The PDK used here is IHP SG13G2 with a modified .lib file: the timing, capacitance and power values were changed, while the .lef, .gds and wire RC files are unchanged. All results below are for the modified .lib, and differ from what the original PDK gives.

--- config.mk ---
export PLATFORM = ihp-sg13g2
export DESIGN_NAME = ro_count_ctrl
export DESIGN_NICKNAME = d
export VERILOG_FILES = /design/src/rtl/ro_count_ctrl.sv
export SDC_FILE = /design/constraint.sdc
export NUM_CORES = 1
export LEC_CHECK = 0
export BUFFER_PORTS_ARGS = -buffer_cell sg13g2_buf_2
export CELL_PAD_IN_SITES_DETAIL_PLACEMENT = 1
export CELL_PAD_IN_SITES_GLOBAL_PLACEMENT = 2
export CORE_MARGIN = 20
export CORE_UTILIZATION = 39
export CTS_CLUSTER_SIZE = 8
export DETAILED_ROUTE_END_ITERATION = 8
export LIB_FILES = /design/modified/sg13g2_stdcell_typ_1p20V_25C.lib
export PLACE_DENSITY = 0.93
export SLEW_MARGIN = 20
export SYNTH_ARGS = -nofsm -noshare
export SYNTH_HDL_FRONTEND = slang
export SYNTH_SLANG_ARGS = --single-unit
--- constraint.sdc ---
create_clock -name i_Clk -period 1.4 [get_ports i_Clk]
set_input_delay 0.07 -clock i_Clk [delete_from_list [all_inputs] [get_ports i_Clk]]
set_output_delay 0.07 -clock i_Clk [all_outputs]
set_load 0.01 [all_outputs]
--- src/rtl/ro_count_ctrl.sv ---
// rtl/ro_count_ctrl.sv - ring-oscillator edge-count measurement controller
module ro_count_ctrl #(
    parameter int WIN_W  = 10,
    parameter int CNT_W  = 16,
    parameter int SETTLE = 4
) (
    input  logic             i_Clk,
    input  logic             i_Rst,
    input  logic             i_Start,
    input  logic [WIN_W-1:0] i_Win_Len,
    input  logic             i_RO_Clk,
    output logic             o_RO_Enable,
    output logic             o_RO_Sel,
    output logic             o_Busy,
    output logic             o_Done,
    output logic [CNT_W-1:0] o_Count,
    output logic             o_Ovf
);

    localparam int SET_W = (SETTLE > 1) ? $clog2(SETTLE) : 1;
    localparam logic [SET_W-1:0] SET_LAST = SET_W'(SETTLE - 1);
    localparam logic [SET_W-1:0] SET_ONE  = 1;
    localparam logic [WIN_W-1:0] WIN_ONE  = 1;
    localparam logic [CNT_W-1:0] CNT_ONE  = 1;
    localparam logic [CNT_W-1:0] CNT_MAX  = '1;

    typedef enum logic [2:0] {
        ST_IDLE,
        ST_SETTLE,
        ST_COUNT,
        ST_DRAIN,
        ST_DONE
    } state_t;

    state_t           state_q, state_d;
    logic [SET_W-1:0] settle_cnt_q, settle_cnt_d;
    logic [WIN_W-1:0] win_len_q, win_len_d;
    logic [WIN_W-1:0] win_cnt_q, win_cnt_d;
    logic             drain_cnt_q, drain_cnt_d;
    logic [CNT_W-1:0] work_cnt_q, work_cnt_d;
    logic             work_ovf_q, work_ovf_d;
    logic [CNT_W-1:0] count_q, count_d;
    logic             ovf_q, ovf_d;
    logic             en_q, en_d;
    logic             busy_q, busy_d;
    logic             done_q, done_d;
    logic             sync1_q, sync1_d;
    logic             sync2_q, sync2_d;
    logic             hist_q, hist_d;
    logic             ro_edge;

    // The history flop tracks sync2 every cycle, so on COUNT entry it already
    // holds the current synchronized level and no spurious edge is seen.
    assign ro_edge = sync2_q & ~hist_q;

    always_comb begin
        state_d      = state_q;
        settle_cnt_d = settle_cnt_q;
        win_len_d    = win_len_q;
        win_cnt_d    = win_cnt_q;
        drain_cnt_d  = drain_cnt_q;
        work_cnt_d   = work_cnt_q;
        work_ovf_d   = work_ovf_q;
        count_d      = count_q;
        ovf_d        = ovf_q;
        sync1_d      = i_RO_Clk;
        sync2_d      = sync1_q;
        hist_d       = sync2_q;

        case (state_q)
            ST_IDLE: begin
                if (i_Start) begin
                    win_len_d    = i_Win_Len;
                    settle_cnt_d = '0;
                    work_cnt_d   = '0;
                    work_ovf_d   = 1'b0;
                    state_d      = ST_SETTLE;
                end
            end
            ST_SETTLE: begin
                if (settle_cnt_q == SET_LAST) begin
                    if (win_len_q != '0) begin
                        win_cnt_d  = '0;
                        work_cnt_d = '0;
                        work_ovf_d = 1'b0;
                        state_d    = ST_COUNT;
                    end else begin
                        drain_cnt_d = 1'b0;
                        state_d     = ST_DRAIN;
                    end
                end else begin
                    settle_cnt_d = settle_cnt_q + SET_ONE;
                end
            end
            ST_COUNT: begin
                if (ro_edge) begin
                    if (work_cnt_q == CNT_MAX) begin
                        work_ovf_d = 1'b1;
                    end else begin
                        work_cnt_d = work_cnt_q + CNT_ONE;
                    end
                end
                if (win_cnt_q == win_len_q - WIN_ONE) begin
                    drain_cnt_d = 1'b0;
                    state_d     = ST_DRAIN;
                end else begin
                    win_cnt_d = win_cnt_q + WIN_ONE;
                end
            end
            ST_DRAIN: begin
                if (drain_cnt_q) begin
                    state_d = ST_DONE;
                end else begin
                    drain_cnt_d = 1'b1;
                end
            end
            ST_DONE: begin
                state_d = ST_IDLE;
            end
            default: begin
                state_d = ST_IDLE;
            end
        endcase

        // Outputs are registered from the next state so they line up with it.
        en_d   = (state_d == ST_SETTLE) || (state_d == ST_COUNT);
        busy_d = (state_d != ST_IDLE);
        done_d = (state_d == ST_DONE);
        if (state_d == ST_DONE) begin
            count_d = work_cnt_q;
            ovf_d   = work_ovf_q;
        end
    end

    always_ff @(posedge i_Clk) begin
        if (i_Rst) begin
            state_q      <= ST_IDLE;
            settle_cnt_q <= '0;
            win_len_q    <= '0;
            win_cnt_q    <= '0;
            drain_cnt_q  <= 1'b0;
            work_cnt_q   <= '0;
            work_ovf_q   <= 1'b0;
            count_q      <= '0;
            ovf_q        <= 1'b0;
            en_q         <= 1'b0;
            busy_q       <= 1'b0;
            done_q       <= 1'b0;
            sync1_q      <= 1'b0;
            sync2_q      <= 1'b0;
            hist_q       <= 1'b0;
        end else begin
            state_q      <= state_d;
            settle_cnt_q <= settle_cnt_d;
            win_len_q    <= win_len_d;
            win_cnt_q    <= win_cnt_d;
            drain_cnt_q  <= drain_cnt_d;
            work_cnt_q   <= work_cnt_d;
            work_ovf_q   <= work_ovf_d;
            count_q      <= count_d;
            ovf_q        <= ovf_d;
            en_q         <= en_d;
            busy_q       <= busy_d;
            done_q       <= done_d;
            sync1_q      <= sync1_d;
            sync2_q      <= sync2_d;
            hist_q       <= hist_d;
        end
    end

    assign o_RO_Enable = en_q;
    assign o_RO_Sel    = en_q;
    assign o_Busy      = busy_q;
    assign o_Done      = done_q;
    assign o_Count     = count_q;
    assign o_Ovf       = ovf_q;

endmodule

--- ihp-sg13g2_excerpts/config.mk ---
# Some lines of ihp-sg13g2/config.mk
# A value set with ?= is a default, which the design's own settings replace.
export DONT_USE_CELLS += \
sg13g2_lgcp_1 \
sg13g2_sighold \
sg13g2_slgcp_1 \
sg13g2_dfrbp_2
export MIN_ROUTING_LAYER    ?= Metal2
export MAX_ROUTING_LAYER    ?= Metal5
--- ihp-sg13g2_excerpts/tech.lef ---
# Some lines of ihp-sg13g2/lef/sg13g2_tech.lef
LAYER Metal1
  TYPE ROUTING ;
  DIRECTION HORIZONTAL ;
  PITCH 0.42 ;
  WIDTH 0.16 ;
END Metal1
LAYER Metal2
  TYPE ROUTING ;
  DIRECTION VERTICAL ;
  PITCH 0.48 ;
  WIDTH 0.20 ;
END Metal2
LAYER Metal3
  TYPE ROUTING ;
  DIRECTION HORIZONTAL ;
  PITCH 0.42 ;
  WIDTH 0.20 ;
END Metal3
LAYER Metal4
  TYPE ROUTING ;
  DIRECTION VERTICAL ;
  PITCH 0.48 ;
  WIDTH 0.20 ;
END Metal4
LAYER Metal5
  TYPE ROUTING ;
  DIRECTION HORIZONTAL ;
  PITCH 0.42 ;
  WIDTH 0.20 ;
END Metal5
# Some lines of ihp-sg13g2/lef/sg13g2_stdcell.lef
SITE CoreSite
  CLASS CORE ;
  SIZE 0.48 BY 3.78 ;
END CoreSite
--- ihp-sg13g2_excerpts/setRC.tcl ---
# Some lines of ihp-sg13g2/setRC.tcl
# Resistance in kohm and capacitance in pF, per um of wire. Final timing uses extracted values instead.
set_layer_rc -layer Metal2 -resistance 2.53519E-03 -capacitance 1.69121E-04
set_layer_rc -layer Metal3 -resistance 1.54329E-03 -capacitance 1.82832E-04
set_layer_rc -layer Metal4 -resistance 6.31424E-04 -capacitance 1.66454E-04
set_layer_rc -layer Metal5 -resistance 6.84051E-04 -capacitance 8.57431E-05
set_wire_rc -signal -resistance 2.07259E-03 -capacitance 1.73072E-04
set_wire_rc -clock -resistance 2.48603E-03 -capacitance 1.44812E-04
--- ihp-sg13g2_excerpts/modified/cells.lib ---
/* modified .lib (not the original values) */
/* An excerpt, not the whole library; the values are the modified ones that the flow read. It holds,
   for a selection of cell families, the type with the most instances after synthesis of the first
   run. It also covers part of the worst setup path after layout of the first run. Some of that
   path's arcs have their delay table, with only the index points near the path's slews and loads.
   Where several tables fit an arc's edges, the slowest sets its delay; tables that set no delay on
   this path are left out. The other tables are samples, cut to their first index points. Other
   cells, attributes and tables are omitted. */
/* /design/modified/sg13g2_stdcell_typ_1p20V_25C.lib (modified) */
library (sg13g2_stdcell_typ_1p20V_25C) {
  delay_model : table_lookup;
  capacitive_load_unit (1,pf);
  leakage_power_unit : "1pW";
  time_unit : "1ns";
  voltage_unit : "1V";
  input_threshold_pct_fall : 50;
  input_threshold_pct_rise : 50;
  nom_voltage : 1.2;
  output_threshold_pct_fall : 50;
  output_threshold_pct_rise : 50;
  slew_lower_threshold_pct_fall : 20;
  slew_lower_threshold_pct_rise : 20;
  slew_upper_threshold_pct_fall : 80;
  slew_upper_threshold_pct_rise : 80;
  power_lut_template (POWER_7x7ds1) {
    variable_1 : input_transition_time;
    variable_2 : total_output_net_capacitance;
  }
  lu_table_template (TIMING_DELAY_7x7ds1) {
    variable_1 : input_net_transition;
    variable_2 : total_output_net_capacitance;
  }
  power_lut_template (passive_POWER_7x1ds1) {
    variable_1 : input_transition_time;
  }
  cell (sg13g2_a21oi_1) {
    area : 9.072;
    cell_leakage_power : 146.531;
    pin (Y) {
      direction : "output";
      function : "!((A1*A2)+B1)";
      max_capacitance : 0.3;
      internal_power () {
        related_pin : "B1";
        rise_power (POWER_7x7ds1) {
          index_1 ("0.0186, 0.0966");
          index_2 ("0.001, 0.0234");
          values ( \
            "0.00213864, 0.00256534", \
            "0.00208195, 0.00232801" \
          );
        }
      }
    }
    pin (A1) {
      direction : "input";
      capacitance : 0.00337559;
    }
    pin (A2) {
      direction : "input";
      capacitance : 0.00341543;
    }
    pin (B1) {
      direction : "input";
      capacitance : 0.00322368;
    }
  }
  cell (sg13g2_a221oi_1) {
    area : 14.5152;
    pin (Y) {
      direction : "output";
      function : "!((A1*A2)+(B1*B2)+C1)";
      max_capacitance : 0.3;
      timing () {
        related_pin : "B1";
        timing_sense : negative_unate;
        timing_type : combinational;
        when : "(A1 * !A2 * B2 * !C1)";
        cell_rise (TIMING_DELAY_7x7ds1) {
          index_1 ("0.0186, 0.0966");
          index_2 ("0.001, 0.0234, 0.039");
          values ( \
            "0.0887551, 0.275496, 0.403422", \
            "0.113558, 0.303134, 0.431615" \
          );
        }
      }
    }
    pin (A1) {
      direction : "input";
      capacitance : 0.00332254;
    }
    pin (A2) {
      direction : "input";
      capacitance : 0.00336277;
    }
    pin (B1) {
      direction : "input";
      capacitance : 0.00327547;
    }
    pin (B2) {
      direction : "input";
      capacitance : 0.00338306;
    }
    pin (C1) {
      direction : "input";
      capacitance : 0.00319861;
    }
  }
  cell (sg13g2_and4_1) {
    area : 14.5152;
    cell_leakage_power : 151.909;
    pin (X) {
      direction : "output";
      function : "(A*B*C*D)";
      max_capacitance : 0.3;
      timing () {
        related_pin : "A";
        timing_sense : positive_unate;
        timing_type : combinational;
        cell_rise (TIMING_DELAY_7x7ds1) {
          index_1 ("0.0186, 0.0966, 0.174");
          index_2 ("0.001, 0.0234, 0.039");
          values ( \
            "0.0728211, 0.125856, 0.15502", \
            "0.0920704, 0.145544, 0.174656", \
            "0.107792, 0.161853, 0.191158" \
          );
        }
      }
    }
    pin (A) {
      direction : "input";
      capacitance : 0.00187212;
    }
    pin (B) {
      direction : "input";
      capacitance : 0.00197167;
    }
    pin (C) {
      direction : "input";
      capacitance : 0.00196804;
    }
    pin (D) {
      direction : "input";
      capacitance : 0.00197433;
    }
  }
  cell (sg13g2_buf_1) {
    area : 7.2576;
    cell_leakage_power : 71.7061;
    pin (X) {
      direction : "output";
      function : "A";
      max_capacitance : 0.3;
      timing () {
        related_pin : "A";
        timing_sense : positive_unate;
        timing_type : combinational;
        cell_rise (TIMING_DELAY_7x7ds1) {
          index_1 ("0.0186, 0.0966, 0.174");
          index_2 ("0.0234, 0.039");
          values ( \
            "0.0934052, 0.128702", \
            "0.120875, 0.156229", \
            "0.138331, 0.173618" \
          );
        }
      }
    }
    pin (A) {
      direction : "input";
      capacitance : 0.0026029;
    }
  }
  cell (sg13g2_dfrbpq_1) {
    area : 48.9888;
    cell_leakage_power : 362.466;
    pin (Q) {
      direction : "output";
      function : "IQ";
      max_capacitance : 0.3;
      timing () {
        related_pin : "CLK";
        timing_sense : non_unate;
        timing_type : rising_edge;
        cell_fall (TIMING_DELAY_7x7ds1) {
          index_1 ("0.0186, 0.0966");
          index_2 ("0.0234, 0.039");
          values ( \
            "0.152656, 0.177924", \
            "0.180203, 0.20557" \
          );
        }
      }
    }
    pin (CLK) {
      direction : "input";
      capacitance : 0.00227114;
      internal_power () {
        rise_power (passive_POWER_7x1ds1) {
          index_1 ("0.0186, 0.0966, 0.174");
          values ( \
            "0.0174539, 0.0168436, 0.0168853" \
          );
        }
      }
    }
    pin (D) {
      direction : "input";
      capacitance : 0.00116409;
    }
    pin (RESET_B) {
      direction : "input";
      capacitance : 0.00417106;
    }
    ff (IQ,IQN) {
      clear : "RESET_B'";
      clocked_on : "CLK";
      next_state : "D";
    }
  }
  cell (sg13g2_inv_1) {
    area : 5.4432;
    cell_leakage_power : 39.062;
    pin (Y) {
      direction : "output";
      function : "!(A)";
      max_capacitance : 0.3;
      timing () {
        related_pin : "A";
        timing_sense : negative_unate;
        timing_type : combinational;
        cell_rise (TIMING_DELAY_7x7ds1) {
          index_1 ("0.0186, 0.0966");
          index_2 ("0.001, 0.0234, 0.039");
          values ( \
            "0.0135727, 0.056032, 0.0845704", \
            "0.02629, 0.0840701, 0.113746" \
          );
        }
      }
    }
    pin (A) {
      direction : "input";
      capacitance : 0.00321154;
    }
  }
  cell (sg13g2_mux2_1) {
    area : 18.144;
    cell_leakage_power : 172.437;
    pin (X) {
      direction : "output";
      function : "(!S*A0)+(S*A1)";
      max_capacitance : 0.3;
      timing () {
        related_pin : "A0";
        timing_sense : positive_unate;
        timing_type : combinational;
        cell_rise (TIMING_DELAY_7x7ds1) {
          index_1 ("0.0186, 0.0966");
          index_2 ("0.001, 0.0234");
          values ( \
            "0.0793178, 0.150218", \
            "0.114972, 0.186207" \
          );
        }
      }
    }
    pin (A0) {
      direction : "input";
      capacitance : 0.00211322;
    }
    pin (A1) {
      direction : "input";
      capacitance : 0.0021923;
    }
    pin (S) {
      direction : "input";
      capacitance : 0.00383824;
    }
  }
  cell (sg13g2_nand2_1) {
    area : 7.2576;
    cell_leakage_power : 52.8096;
    pin (Y) {
      direction : "output";
      function : "!(A*B)";
      max_capacitance : 0.3;
      internal_power () {
        related_pin : "B";
        rise_power (POWER_7x7ds1) {
          index_1 ("0.0186, 0.0966");
          index_2 ("0.001, 0.0234, 0.039");
          values ( \
            "0.00224424, 0.00241398, 0.00238558", \
            "0.00206872, 0.00225736, 0.00226334" \
          );
        }
      }
    }
    pin (A) {
      direction : "input";
      capacitance : 0.00285707;
    }
    pin (B) {
      direction : "input";
      capacitance : 0.00294834;
    }
  }
  cell (sg13g2_nand4_1) {
    area : 10.8864;
    pin (Y) {
      direction : "output";
      function : "!(A*B*C*D)";
      max_capacitance : 0.3;
      timing () {
        related_pin : "C";
        timing_sense : negative_unate;
        timing_type : combinational;
        cell_fall (TIMING_DELAY_7x7ds1) {
          index_1 ("0.0186, 0.0966, 0.174");
          index_2 ("0.001, 0.0234");
          values ( \
            "0.053849, 0.174838", \
            "0.0712912, 0.195229", \
            "0.0834788, 0.212956" \
          );
        }
      }
    }
    pin (A) {
      direction : "input";
      capacitance : 0.00284232;
    }
    pin (B) {
      direction : "input";
      capacitance : 0.00298024;
    }
    pin (C) {
      direction : "input";
      capacitance : 0.00299878;
    }
    pin (D) {
      direction : "input";
      capacitance : 0.00296935;
    }
  }
  cell (sg13g2_nor3_1) {
    area : 9.072;
    cell_leakage_power : 72.2639;
    pin (Y) {
      direction : "output";
      function : "!(A+B+C)";
      max_capacitance : 0.3;
      timing () {
        related_pin : "A";
        timing_sense : negative_unate;
        timing_type : combinational;
        cell_rise (TIMING_DELAY_7x7ds1) {
          index_1 ("0.0186, 0.0966, 0.174");
          index_2 ("0.001, 0.0234");
          values ( \
            "0.050666, 0.181897", \
            "0.0675444, 0.199969", \
            "0.0777949, 0.214291" \
          );
        }
      }
    }
    pin (A) {
      direction : "input";
      capacitance : 0.00322175;
    }
    pin (B) {
      direction : "input";
      capacitance : 0.00323382;
    }
    pin (C) {
      direction : "input";
      capacitance : 0.00310167;
    }
  }
  cell (sg13g2_o21ai_1) {
    area : 9.072;
    cell_leakage_power : 111.443;
    pin (Y) {
      direction : "output";
      function : "!((A1+A2)*B1)";
      max_capacitance : 0.3;
      timing () {
        related_pin : "A1";
        timing_sense : negative_unate;
        timing_type : combinational;
        cell_rise (TIMING_DELAY_7x7ds1) {
          index_1 ("0.0186, 0.0966");
          index_2 ("0.001, 0.0234");
          values ( \
            "0.0621626, 0.207973", \
            "0.0886739, 0.23811" \
          );
        }
      }
    }
    pin (A1) {
      direction : "input";
      capacitance : 0.00266352;
    }
    pin (A2) {
      direction : "input";
      capacitance : 0.00263907;
    }
    pin (B1) {
      direction : "input";
      capacitance : 0.00253561;
    }
  }
  cell (sg13g2_or2_1) {
    area : 9.072;
    cell_leakage_power : 129.831;
    pin (X) {
      direction : "output";
      function : "(A+B)";
      max_capacitance : 0.3;
    }
    pin (A) {
      direction : "input";
      capacitance : 0.00214781;
    }
    pin (B) {
      direction : "input";
      capacitance : 0.00199849;
    }
  }
  cell (sg13g2_or4_1) {
    area : 14.5152;
    pin (X) {
      direction : "output";
      function : "(A+B+C+D)";
      max_capacitance : 0.3;
      timing () {
        related_pin : "B";
        timing_sense : positive_unate;
        timing_type : combinational;
        cell_fall (TIMING_DELAY_7x7ds1) {
          index_1 ("0.0186, 0.0966");
          index_2 ("0.001, 0.0234, 0.039");
          values ( \
            "0.157753, 0.233384, 0.269261", \
            "0.18083, 0.256599, 0.292632" \
          );
        }
      }
    }
    pin (A) {
      direction : "input";
      capacitance : 0.00225143;
    }
    pin (B) {
      direction : "input";
      capacitance : 0.00217252;
    }
    pin (C) {
      direction : "input";
      capacitance : 0.00214402;
    }
    pin (D) {
      direction : "input";
      capacitance : 0.00207259;
    }
  }
  cell (sg13g2_tiehi) {
    area : 7.2576;
    cell_leakage_power : 52.2595;
    pin (L_HI) {
      direction : "output";
      function : "1";
    }
  }
  cell (sg13g2_xnor2_1) {
    area : 14.5152;
    cell_leakage_power : 163.604;
    pin (Y) {
      direction : "output";
      function : "!(A^B)";
      max_capacitance : 0.3;
      timing () {
        related_pin : "A";
        timing_sense : non_unate;
        timing_type : combinational;
        cell_rise (TIMING_DELAY_7x7ds1) {
          index_1 ("0.0186, 0.0966");
          index_2 ("0.001, 0.0234, 0.039");
          values ( \
            "0.0576599, 0.1976, 0.292928", \
            "0.0868541, 0.231698, 0.327412" \
          );
        }
      }
    }
    pin (A) {
      direction : "input";
      capacitance : 0.00511583;
    }
    pin (B) {
      direction : "input";
      capacitance : 0.00463036;
    }
  }
}
The following results are with the modified .lib, not the original.
; ---- The excerpt's cells in the synthesized netlist of the first run
[synth_cell_usage]
columns = lib_cell, count, area_um2
row1 = nand2_1, 77, 558.8
row2 = dfrbpq_1, 65, 3184.3
row3 = a21oi_1, 58, 526.2
row4 = nor3_1, 24, 217.7
row5 = buf_1, 20, 145.2
row6 = o21ai_1, 17, 154.2
row7 = inv_1, 16, 87.1
row8 = or2_1, 11, 99.8
row9 = mux2_1, 9, 163.3
row10 = a221oi_1, 7, 101.6
row11 = and4_1, 7, 101.6
row12 = xnor2_1, 7, 101.6
row13 = nand4_1, 5, 54.4
row14 = or4_1, 1, 14.5
row15 = tiehi, 1, 7.3
row16 = other types (15), 101, 1012.3
row17 = all cells, 426, 6529.9

; ---- Worst setup path after layout of the first run, arc by arc
; Loads are pin plus wire capacitance. Wire resistance can move a delay away from a plain table lookup.
[layout_path_start]
path_kind = register -> register
launch_clock_arrival_ns = 0.2774
[layout_path_arcs]
columns = lib_cell, pins, edges, input_wire_delay_ns, in_slew_ns, fanout, output_load_pF, arc_delay_ns, out_arrival_ns
row1 = dfrbpq_1, CLK->Q, rise->fall, 0.0000, 0.0258, 6, 0.0288, 0.1636, 0.4410
row2 = or4_1, B->X, fall->fall, 0.0006, 0.0687, 3, 0.0131, 0.2133, 0.6549
row3 = o21ai_1, A1->Y, fall->rise, 0.0001, 0.0641, 1, 0.0080, 0.1241, 0.7791
row4 = nand4_1, C->Y, rise->fall, 0.0001, 0.1059, 1, 0.0063, 0.1021, 0.8813
row5 = a221oi_1, B1->Y, fall->rise, 0.0001, 0.0794, 1, 0.0048, 0.1399, 1.0212
row6 = buf_2, A->X, rise->rise, 0.0000, 0.1185, 6, 0.0270, 0.1140, 1.1353
row7 = buf_1, A->X, rise->rise, 0.0004, 0.0539, 6, 0.0308, 0.1223, 1.2580
row8 = nand2_2, A->Y, rise->fall, 0.0002, 0.1062, 5, 0.0259, 0.0799, 1.3381
row9 = a221oi_1, B2->Y, fall->rise, 0.0001, 0.0704, 1, 0.0039, 0.1421, 1.4804
[layout_path_end]
arrival_ns = 1.4804
required_time_ns = 1.5723
setup_slack_ns = 0.0919

The following results are with the modified .lib, not the original.
==> flow_metrics.tcl, run 1 <==
set metrics [dict create \
    viasPerCell 5.74 \
    grt_max_degree 17 \
    cts_buffers 17 \
    cp.required_ns 1.57 \
    ant_nets 0 \
    leakage_nw 414 \
    wl_per_cell_um 23.7 \
    synthDistinctLibCells 30 \
    die_y_um 169 \
    worstReg2RegStart "win_len_q[1]" \
    cp.depth 8 \
    htreeDepth 4 \
    synth_warnings 1 \
    finalPower_w 0.00666 \
    taps 0 \
    peakVddDrop_mv 14.4 \
    yosys_register_bits 65 \
    maxCapViolCount 0 \
    status "complete, but fails checks" \
    crit_path_start "win_len_q[1]" \
    ioPinCount 35 \
    diodes 0 \
    synthSimpleGateAreaFrac 0.281 \
    drc 0 \
    synth.largest_area_cell "dfrbpq_1" \
    cts_tree "done" \
    synth_mux_area_frac 0.0250 \
    synth_comb_area_leader "simple AND/OR/NAND/NOR gates" \
    synth-seq-area-share 0.488 \
    r2r_slack_ns 0.09 \
    portBuffers 34 \
    path_clk_slew_ns 0.03 \
    path_delay_family "compound AO/OA/AOI/OAI gates" \
    crit_path_end "win_cnt_q[7]" \
    setup_viol 0 \
    r2r-end "win_cnt_q[7]" \
    grt_antenna_before_repair 0 \
    power.density_nw_per_um2 823 \
    fmax_ghz 0.764 \
    syn_inst 426 \
    route.metal3.wl_um 5840 \
    grt_pass1_vias 3521 \
    start_util 0.405 \
    cp_cell_sequence "or4_1, o21ai_1, nand4_1, a221oi_1, buf_2, buf_1, nand2_2, a221oi_1" \
    holdCritPathClass "flop to flop" \
    syn2layout_area_growth_pct 23.9 \
    drtPass1Iterations 4 \
    worstSetupStartpointType "flop" \
    grtUsageTotal 0.0682 \
    clk_latency_ns 0.28 \
    fin_skew_ns 0.00340 \
    finalHoldViolCount 0 \
    rr_worst_depth 8 \
    row_count 33 \
    syn_area_per_cell_um2 15.3 \
    period_minus_slack_ns 1.31 \
    layout_commonest_cell "nand2_1" \
    setup_tns_ns 0 \
    synth_area_um2 6530 \
    clock_path_buffers 2 \
    grt_overflow 0 \
    slew_violations 0 \
    root_buffer "buf_4" \
    slew_headroom 0.865 \
    final_cell_mix "nand2_1 (77), dfrbpq_1 (65), tiehi (65)" \
    nNetsFinal 579 \
    path_class "flop to flop" \
    die_w_um 169 \
    rsz0062_at_grt "no" \
    dp_hpwl_um 10500 \
    critPathMaxFanout 6 \
    worst-path-buf-inv 2 \
    synth_area_leaders "dfrbpq_1 (49%), nand2_1 (8.6%), a21oi_1 (8.1%)" \
    synth_xor_area_frac 0.0200 \
    cpMostUsedCell "a221oi_1" \
    core-area_um2 16100 \
    grt_pass1_wl_um 22500 \
    drv_fanout 1 \
    drive_gt1_frac 0.0986 \
    crit_arrival_ns 1.48 \
    drt_wl_total_um 13700 \
    vias 3316 \
    cp-end-kind "flop" \
    cp_slowest_stage_delay_ns 0.21 \
    finalWeightedCongestion 0.487 \
    die_area_um2 28700 \
    failed_checks "max-fanout violations" \
    min_period_over_period 0.934 \
    route.metal4.wl_um 156 \
    tightest_slew_ns 0.337 \
    clock_sinks 65 \
    synth_top_area_share 0.488 \
    initialDrtViolationCount 178 \
    drt-metal2-wl_um 7720 \
    cp_slowest_cell "or4_1" \
    synth-compound-area-share 0.148 \
]
state kept, by name, indices dropped and copies added (netlist names):
register,flops
state_q,2
o_Ovf,1
o_Count,16
win_len_q,10
o_Done,1
work_ovf_q,1
settle_cnt_q,2
win_cnt_q,10
hist_d,1
sync1_q,1
drain_cnt_q,1
work_cnt_q,16
hist_q,1
o_RO_Enable,1
o_Busy,1
worst reg2reg max path, stage by stage (launching register included):
cell	delay [ns]
dfrbpq_1	0.16
or4_1	0.21
o21ai_1	0.12
nand4_1	0.10
a221oi_1	0.14
buf_2	0.11
buf_1	0.12
nand2_2	0.08
a221oi_1	0.14
logic make-up after synthesis:
logic type | after synthesis
and+or+nand+nor | 208
AOI/OAI and AO/OA | 97
DFF | 65
buffers and inverters | 37
xor gates and xnor gates | 9
muxes | 9
other | 1
synthesized netlist by cell type:
cell,n
nand3b_1,2
dfrbpq_1,65
nand2b_1,11
nor2_1,21
inv_1,16
tiehi,1
a221oi_1,7
a21oi_1,58
a21o_1,12
o21ai_1,17
mux2_1,9
nand4_1,5
and2_1,7
nor4_1,6
and4_1,7
nor3_1,24
nand3_1,14
or2_1,11
xor2_1,2
buf_1,20
buf_2,1
nand2_2,1
a22oi_1,3
and3_1,6
or3_1,2
nand2_1,77
or4_1,1
nor2b_1,11
nor4_2,2
xnor2_1,7
per-layer routing:
layer | GRT usage | up-vias | part of all wire
Metal4 | 0 | 2 | 0.011
Metal1 | - | 1763 | -
Metal5 | 0 | - | 0.00036
Metal2 | 0.178 | 1516 | 0.56
Metal3 | 0.104 | 35 | 0.43
how the worst min path moves through the flow:
stage	start	cells after the start	slack, ns	end
6_report	sync1_q	1	0.19	hist_d
5_1_grt	i_RO_Clk	3	0.18	sync1_q
4_1_cts	sync1_q	1	0.19	hist_d
3_5_place_dp	sync1_q	1	0.18	hist_d
3_3_place_gp	sync1_q	1	0.18	hist_d
2_1_floorplan	i_RO_Clk	1	0.13	sync1_q
power by group:
group	internal, W	switching [W]
combinational	0.000158	0.000155
sequential	0.00403	0.0000225
clock	0.00174	0.000551
total	0.00593	0.000728
metrics by stage:
stage	hold WS [ns]	setup slack, ns	cells	cell area [um2]	util
after global placement	0.179	0.172	530	7350	0.456
after CTS	0.190	0.0715	575	8060	0.500
after detailed placement	0.184	0.0997	530	7350	0.456
after floorplan	0.130	0.178	490	6990	-
after global routing	0.180	0.00300	578	8090	0.502
final	0.187	0.0919	578	8090	0.502
layout make-up:
cell class / instances / area, um2
tie: 65 / 472
sequential: 65 / 3180
multi-input combinational: 323 / 3100
timing repair buffer: 77 / 742
inverter: 16 / 87.1
fill: 1150 / 8020
clock buffer: 32 / 501
repair_timing:
item,CTS,global route
setup buffers,0,3
setup endpoints to repair,0,6
hold endpoints to repair,13,0
resized for setup,0,2
hold buffers,13,0
No activity file was read; power rests on OpenSTA's default activity.
==> run 2, diff against run 1 <==
--- a/config.mk
+++ b/config.mk
@@ -14,6 +14,7 @@
 export DETAILED_ROUTE_END_ITERATION = 8
 export LIB_FILES = /design/modified/sg13g2_stdcell_typ_1p20V_25C.lib
 export PLACE_DENSITY = 0.93
+export RECOVER_POWER = 50
 export SLEW_MARGIN = 20
 export SYNTH_ARGS = -nofsm -noshare
 export SYNTH_HDL_FRONTEND = slang
The following results are with the modified .lib, not the original.
==> flow_metrics.tcl, run 2 (synthesized netlist as in run 1, its figures left out) <==
set metrics [dict create \
    status "complete, but fails checks" \
    failed_checks "max-fanout violations" \
    finalHoldViolCount 0 \
    peakVddDrop_mv 14.3 \
    die_y_um 169 \
    setup_viol 0 \
    clk_latency_ns 0.28 \
    initialDrtViolationCount 192 \
    power.density_nw_per_um2 827 \
    drc 0 \
    finalWeightedCongestion 0.487 \
    slew_headroom 0.865 \
    setup_tns_ns 0 \
    slew_violations 0 \
    fmax_ghz 0.767 \
    min_period_over_period 0.931 \
    fin_skew_ns 0.00319 \
    portBuffers 34 \
    holdCritPathClass "flop to flop" \
    path_clk_slew_ns 0.03 \
    rr_worst_depth 8 \
    vias 3308 \
    hold_path_depth 1 \
    die_w_um 169 \
    place_ws_ns 0.0997 \
    grtUsageTotal 0.0682 \
    htreeDepth 4 \
    syn2layout_area_growth_pct 23.3 \
    viasPerCell 5.72 \
    leakage_nw 414 \
    start_util 0.405 \
    cts_buffers 17 \
    min-delay-start "sync1_q" \
    cp.required_ns 1.57 \
    worstReg2RegStart "win_len_q[1]" \
    crit_arrival_ns 1.47 \
    fin_ws_ns 0.0962 \
    maxCapViolCount 0 \
    tightest_slew_ns 0.340 \
    wl_per_cell_um 23.7 \
    clock_sinks 65 \
    dp_hpwl_um 10500 \
    period_minus_slack_ns 1.30 \
    r2r-end "win_cnt_q[7]" \
    grt_pass1_vias 3521 \
    row_count 33 \
    layout_commonest_cell "nand2_1" \
    nNetsFinal 579 \
    grt_max_degree 17 \
    root_buffer "buf_4" \
    diodes 0 \
    ant_nets 0 \
    worstSetupStartpointType "flop" \
    final_cell_mix "nand2_1 (77), buf_1 (65), dfrbpq_1 (65), tiehi (65), a21oi_1 (58)" \
    core-area_um2 16100 \
    grt_overflow 0 \
    rsz0062_at_grt "no" \
    ioPinCount 35 \
    taps 0 \
    critPathMaxFanout 6 \
    drt_wl_total_um 13700 \
    r2r_slack_ns 0.1 \
    drtPass1Iterations 4 \
    cp-end-kind "flop" \
    grt_antenna_before_repair 0 \
    drive_gt1_frac 0.0606 \
    grt_pass1_wl_um 22500 \
    die_area_um2 28700 \
    hold_path_end "hist_d" \
    path_class "flop to flop" \
    fillers 1158 \
    cts_tree "done" \
    drv_fanout 1 \
    clock_path_buffers 2 \
]
[run 2: routing by layer]
layer | global-route usage | wire [um] | vias to the layer above
Metal1 | - | - | 1764
Metal2 | 0.178 | 7760 | 1510
Metal3 | 0.104 | 5800 | 30
Metal4 | 0 | 128 | 4
Metal5 | 0 | 18 | -
[run 2: layout make-up]
cell class              instances  area (um2)  area share
tie cells                      65         472      0.0586
inverters                      16        87.1      0.0108
multi-input cells             323        3100       0.386
repair buffers                 77         702      0.0872
flip-flops and latches         65        3180       0.396
clock buffers                  32         501      0.0622
[run 2: timing repair]
action / 4_1_cts / 5_1_grt
setup endpoints to repair: 0 / 6
endpoints found under the hold margin: 13 / 0
setup buffers: 0 / 3
hold buffers: 13 / 0
gates resized for setup: 0 / 2
[run 2: power breakdown]
part,switching (W),internal [W]
logic,0.000154,0.000155
registers,0.0000225,0.00403
clock network,0.000550,0.00174
total,0.000726,0.00593
[run 2: worst max-delay path by stage]
stage | from | endpoint | slack [ns] | cells past startpoint
2_1_floorplan | win_len_q[1] | win_cnt_q[0] | 0.18 | 6
3_3_place_gp | win_len_q[1] | win_cnt_q[2] | 0.17 | 8
6_report | win_len_q[1] | win_cnt_q[7] | 0.1 | 8
5_1_grt | win_len_q[1] | win_cnt_q[7] | 0.003 | 8
3_5_place_dp | win_len_q[1] | win_cnt_q[8] | 0.1 | 7
4_1_cts | win_len_q[1] | win_cnt_q[7] | 0.07 | 8
[run 2: worst max-delay path, stage by stage, from the launching register on]
cell and delay (ns):
dfrbpq_1 0.16, or4_1 0.21, o21ai_1 0.12, nand4_1 0.10
a221oi_1 0.14, buf_2 0.11, buf_1 0.12, nand2_2 0.08
a221oi_1 0.14
[run 2: per-stage QoR]
step,cells,utilization,hold slack [ns],cell area [um2],total power (W)
floorplan,490,-,0.130,6990,0.00426
global placement,530,0.456,0.179,7350,0.00433
CTS,575,0.500,0.190,8060,0.00668
global route,578,0.500,0.180,8050,0.00681
finish,578,0.500,0.187,8050,0.00665
detailed placement,530,0.456,0.184,7350,0.00435
==> run 3, diff against run 2 <==
==> config.mk (replaced) <==
export PLATFORM = ihp-sg13g2
export DESIGN_NAME = ro_count_ctrl
export DESIGN_NICKNAME = d
export VERILOG_FILES = /design/src/rtl/ro_count_ctrl.sv
export SDC_FILE = /design/constraint.sdc
export NUM_CORES = 1
export LEC_CHECK = 0
export CELL_PAD_IN_SITES_DETAIL_PLACEMENT = 0
export CELL_PAD_IN_SITES_GLOBAL_PLACEMENT = 1
export CORE_MARGIN = 20
export CORE_UTILIZATION = 50
export CTS_CLUSTER_SIZE = 8
export DETAILED_ROUTE_END_ITERATION = 8
export DONT_BUFFER_PORTS = 1
export LIB_FILES = /design/modified/sg13g2_stdcell_typ_1p20V_25C.lib
export PLACE_DENSITY = 0.94
export RECOVER_POWER = 50
export SLEW_MARGIN = 20
export SYNTH_ARGS = -nofsm -noshare
export SYNTH_HDL_FRONTEND = slang
export SYNTH_SLANG_ARGS = --single-unit
export TNS_END_PERCENT = 100
The following results are with the modified .lib, not the original.
==> flow_metrics.tcl, run 3 (synthesized netlist as in run 1, its figures left out) <==
set metrics [dict create \
    slew_headroom 0.855 \
    rsz0062_at_grt "no" \
    viasPerCell 5.83 \
    grt_max_degree 65 \
    dp_hpwl_um 8620 \
    finalWeightedCongestion 0.479 \
    period_minus_slack_ns 1.32 \
    status "complete, but fails checks" \
    grt_antenna_before_repair 0 \
    grtUsageTotal 0.0711 \
    grt_pass1_vias 3166 \
    drv_fanout 1 \
    r2r_slack_ns 0.08 \
    crit_path_start "win_len_q[0]" \
    fmax_ghz 0.756 \
    cp-end-kind "flop" \
    fin_skew_ns 0.00396 \
    drt-metal2-wl_um 6370 \
    grt_overflow 0 \
    setup_tns_ns 0 \
    worstReg2RegStart "win_len_q[0]" \
    min-delay-start "i_RO_Clk" \
    route.metal3.wl_um 5220 \
    drive_gt1_frac 0.0425 \
    htreeDepth 4 \
    portBuffers 0 \
    min_period_over_period 0.944 \
    leakage_nw 283 \
    cp.required_ns 1.56 \
    crit_arrival_ns 1.49 \
    path_delay_family "compound AO/OA/AOI/OAI gates" \
    setup_viol 0 \
    nNetsFinal 542 \
    die_y_um 154 \
    cp_cell_sequence "or4_1, o21ai_1, nand4_1, a221oi_1, buf_2, nand2_2, a221oi_1" \
    route.metal4.wl_um 492 \
    die_area_um2 23800 \
    drt_wl_total_um 12100 \
    root_buffer "buf_4" \
    layout_commonest_cell "nand2_1" \
    cts_tree "done" \
    clock_path_buffers 2 \
    maxCapViolCount 0 \
    finalHoldViolCount 0 \
    ant_nets 0 \
    clock_sinks 65 \
    wl_per_cell_um 22.3 \
    vias 3154 \
    failed_checks "max-fanout violations" \
    cts_buffers 17 \
    rr_worst_depth 7 \
    final_cell_mix "nand2_1 (77), dfrbpq_1 (65), tiehi (65)" \
    cp.depth 7 \
    post-cts-setup-buffers 0 \
    diodes 0 \
    worstSetupStartpointType "flop" \
    tightest_slew_ns 0.364 \
    crit_path_end "win_cnt_q[7]" \
    power.density_nw_per_um2 850 \
    holdCritPathClass "primary input to flop" \
    post-route-util 0.623 \
    die_w_um 154 \
    taps 0 \
    worst-path-buf-inv 1 \
    start_util 0.524 \
    peakVddDrop_mv 7.33 \
    ioPinCount 35 \
    row_count 29 \
    top_layer_used "Metal4" \
    initialDrtViolationCount 167 \
    drtPass1Iterations 5 \
    core-area_um2 12500 \
    drc 0 \
    critPathMaxFanout 7 \
    syn2layout_area_growth_pct 19.0 \
    slew_violations 0 \
    r2r-end "win_cnt_q[7]" \
    cp_slowest_stage_delay_ns 0.23 \
    path_class "flop to flop" \
    clk_latency_ns 0.28 \
    grt_pass1_wl_um 19600 \
    path_clk_slew_ns 0.02 \
    cpMostUsedCell "a221oi_1" \
    cp_slowest_cell "or4_1" \
]
[run 3: changes by cell type in the layout (fill, tap and decap cells not counted)]
cell and delta:
buf_1 -26, buf_2 -12, dlygate4sd3_1 +1
[run 3: layout make-up]
cell class / count / area, um2
fill: 664 / 4700
timing repair buffer: 40 / 421
clock buffer: 32 / 501
tie: 65 / 472
sequential: 65 / 3180
inverter: 16 / 87.1
multi-input combinational: 323 / 3100
[run 3: worst min-delay path by stage]
stage	to	slack, ns	cells after the start
after floorplan	sync1_q	0.13	1
after global placement	o_Done	0.13	1
after detailed placement	sync1_q	0.13	1
after CTS	sync1_q	0.13	2
after global routing	sync1_q	0.13	2
final	sync1_q	0.15	2
[run 3: metal layers]
layer | track usage | up-vias
Metal2 | 0.181 | 1375
Metal5 | 0 | -
Metal1 | - | 1682
Metal3 | 0.111 | 97
Metal4 | 0.00135 | 0
[run 3: what timing repair did]
item,CTS,global route
endpoints found under the hold margin,61,0
endpoints found under the setup margin,0,6
hold buffers,14,0
resized for setup,0,2
[run 3: stage by stage]
stage          cells  hold slack, ns  cell area [um2]  setup WS [ns]  power (W)
2_1_floorplan    490           0.130             6990          0.178    0.00426
3_3_place_gp     485           0.128             6960          0.168    0.00428
3_5_place_dp     485           0.128             6960          0.110    0.00429
4_1_cts          531           0.134             7690         0.0674    0.00662
5_1_grt          541           0.126             7770        0.00514    0.00674
6_report         541           0.148             7770         0.0777    0.00660
[run 3: report_power, final]
group          internal (W)  total (W)  switching, W
Sequential          0.00403    0.00406     0.0000234
Combinational      0.000134   0.000278      0.000144
Clock               0.00174    0.00227      0.000528
Total               0.00591    0.00660      0.000696
[run 3: worst reg2reg max path, stage by stage (launching register included)]
cell      delay [ns]
dfrbpq_1        0.16
or4_1           0.23
o21ai_1         0.13
nand4_1         0.11
a221oi_1        0.21
buf_2           0.14
nand2_2         0.07
a221oi_1        0.16
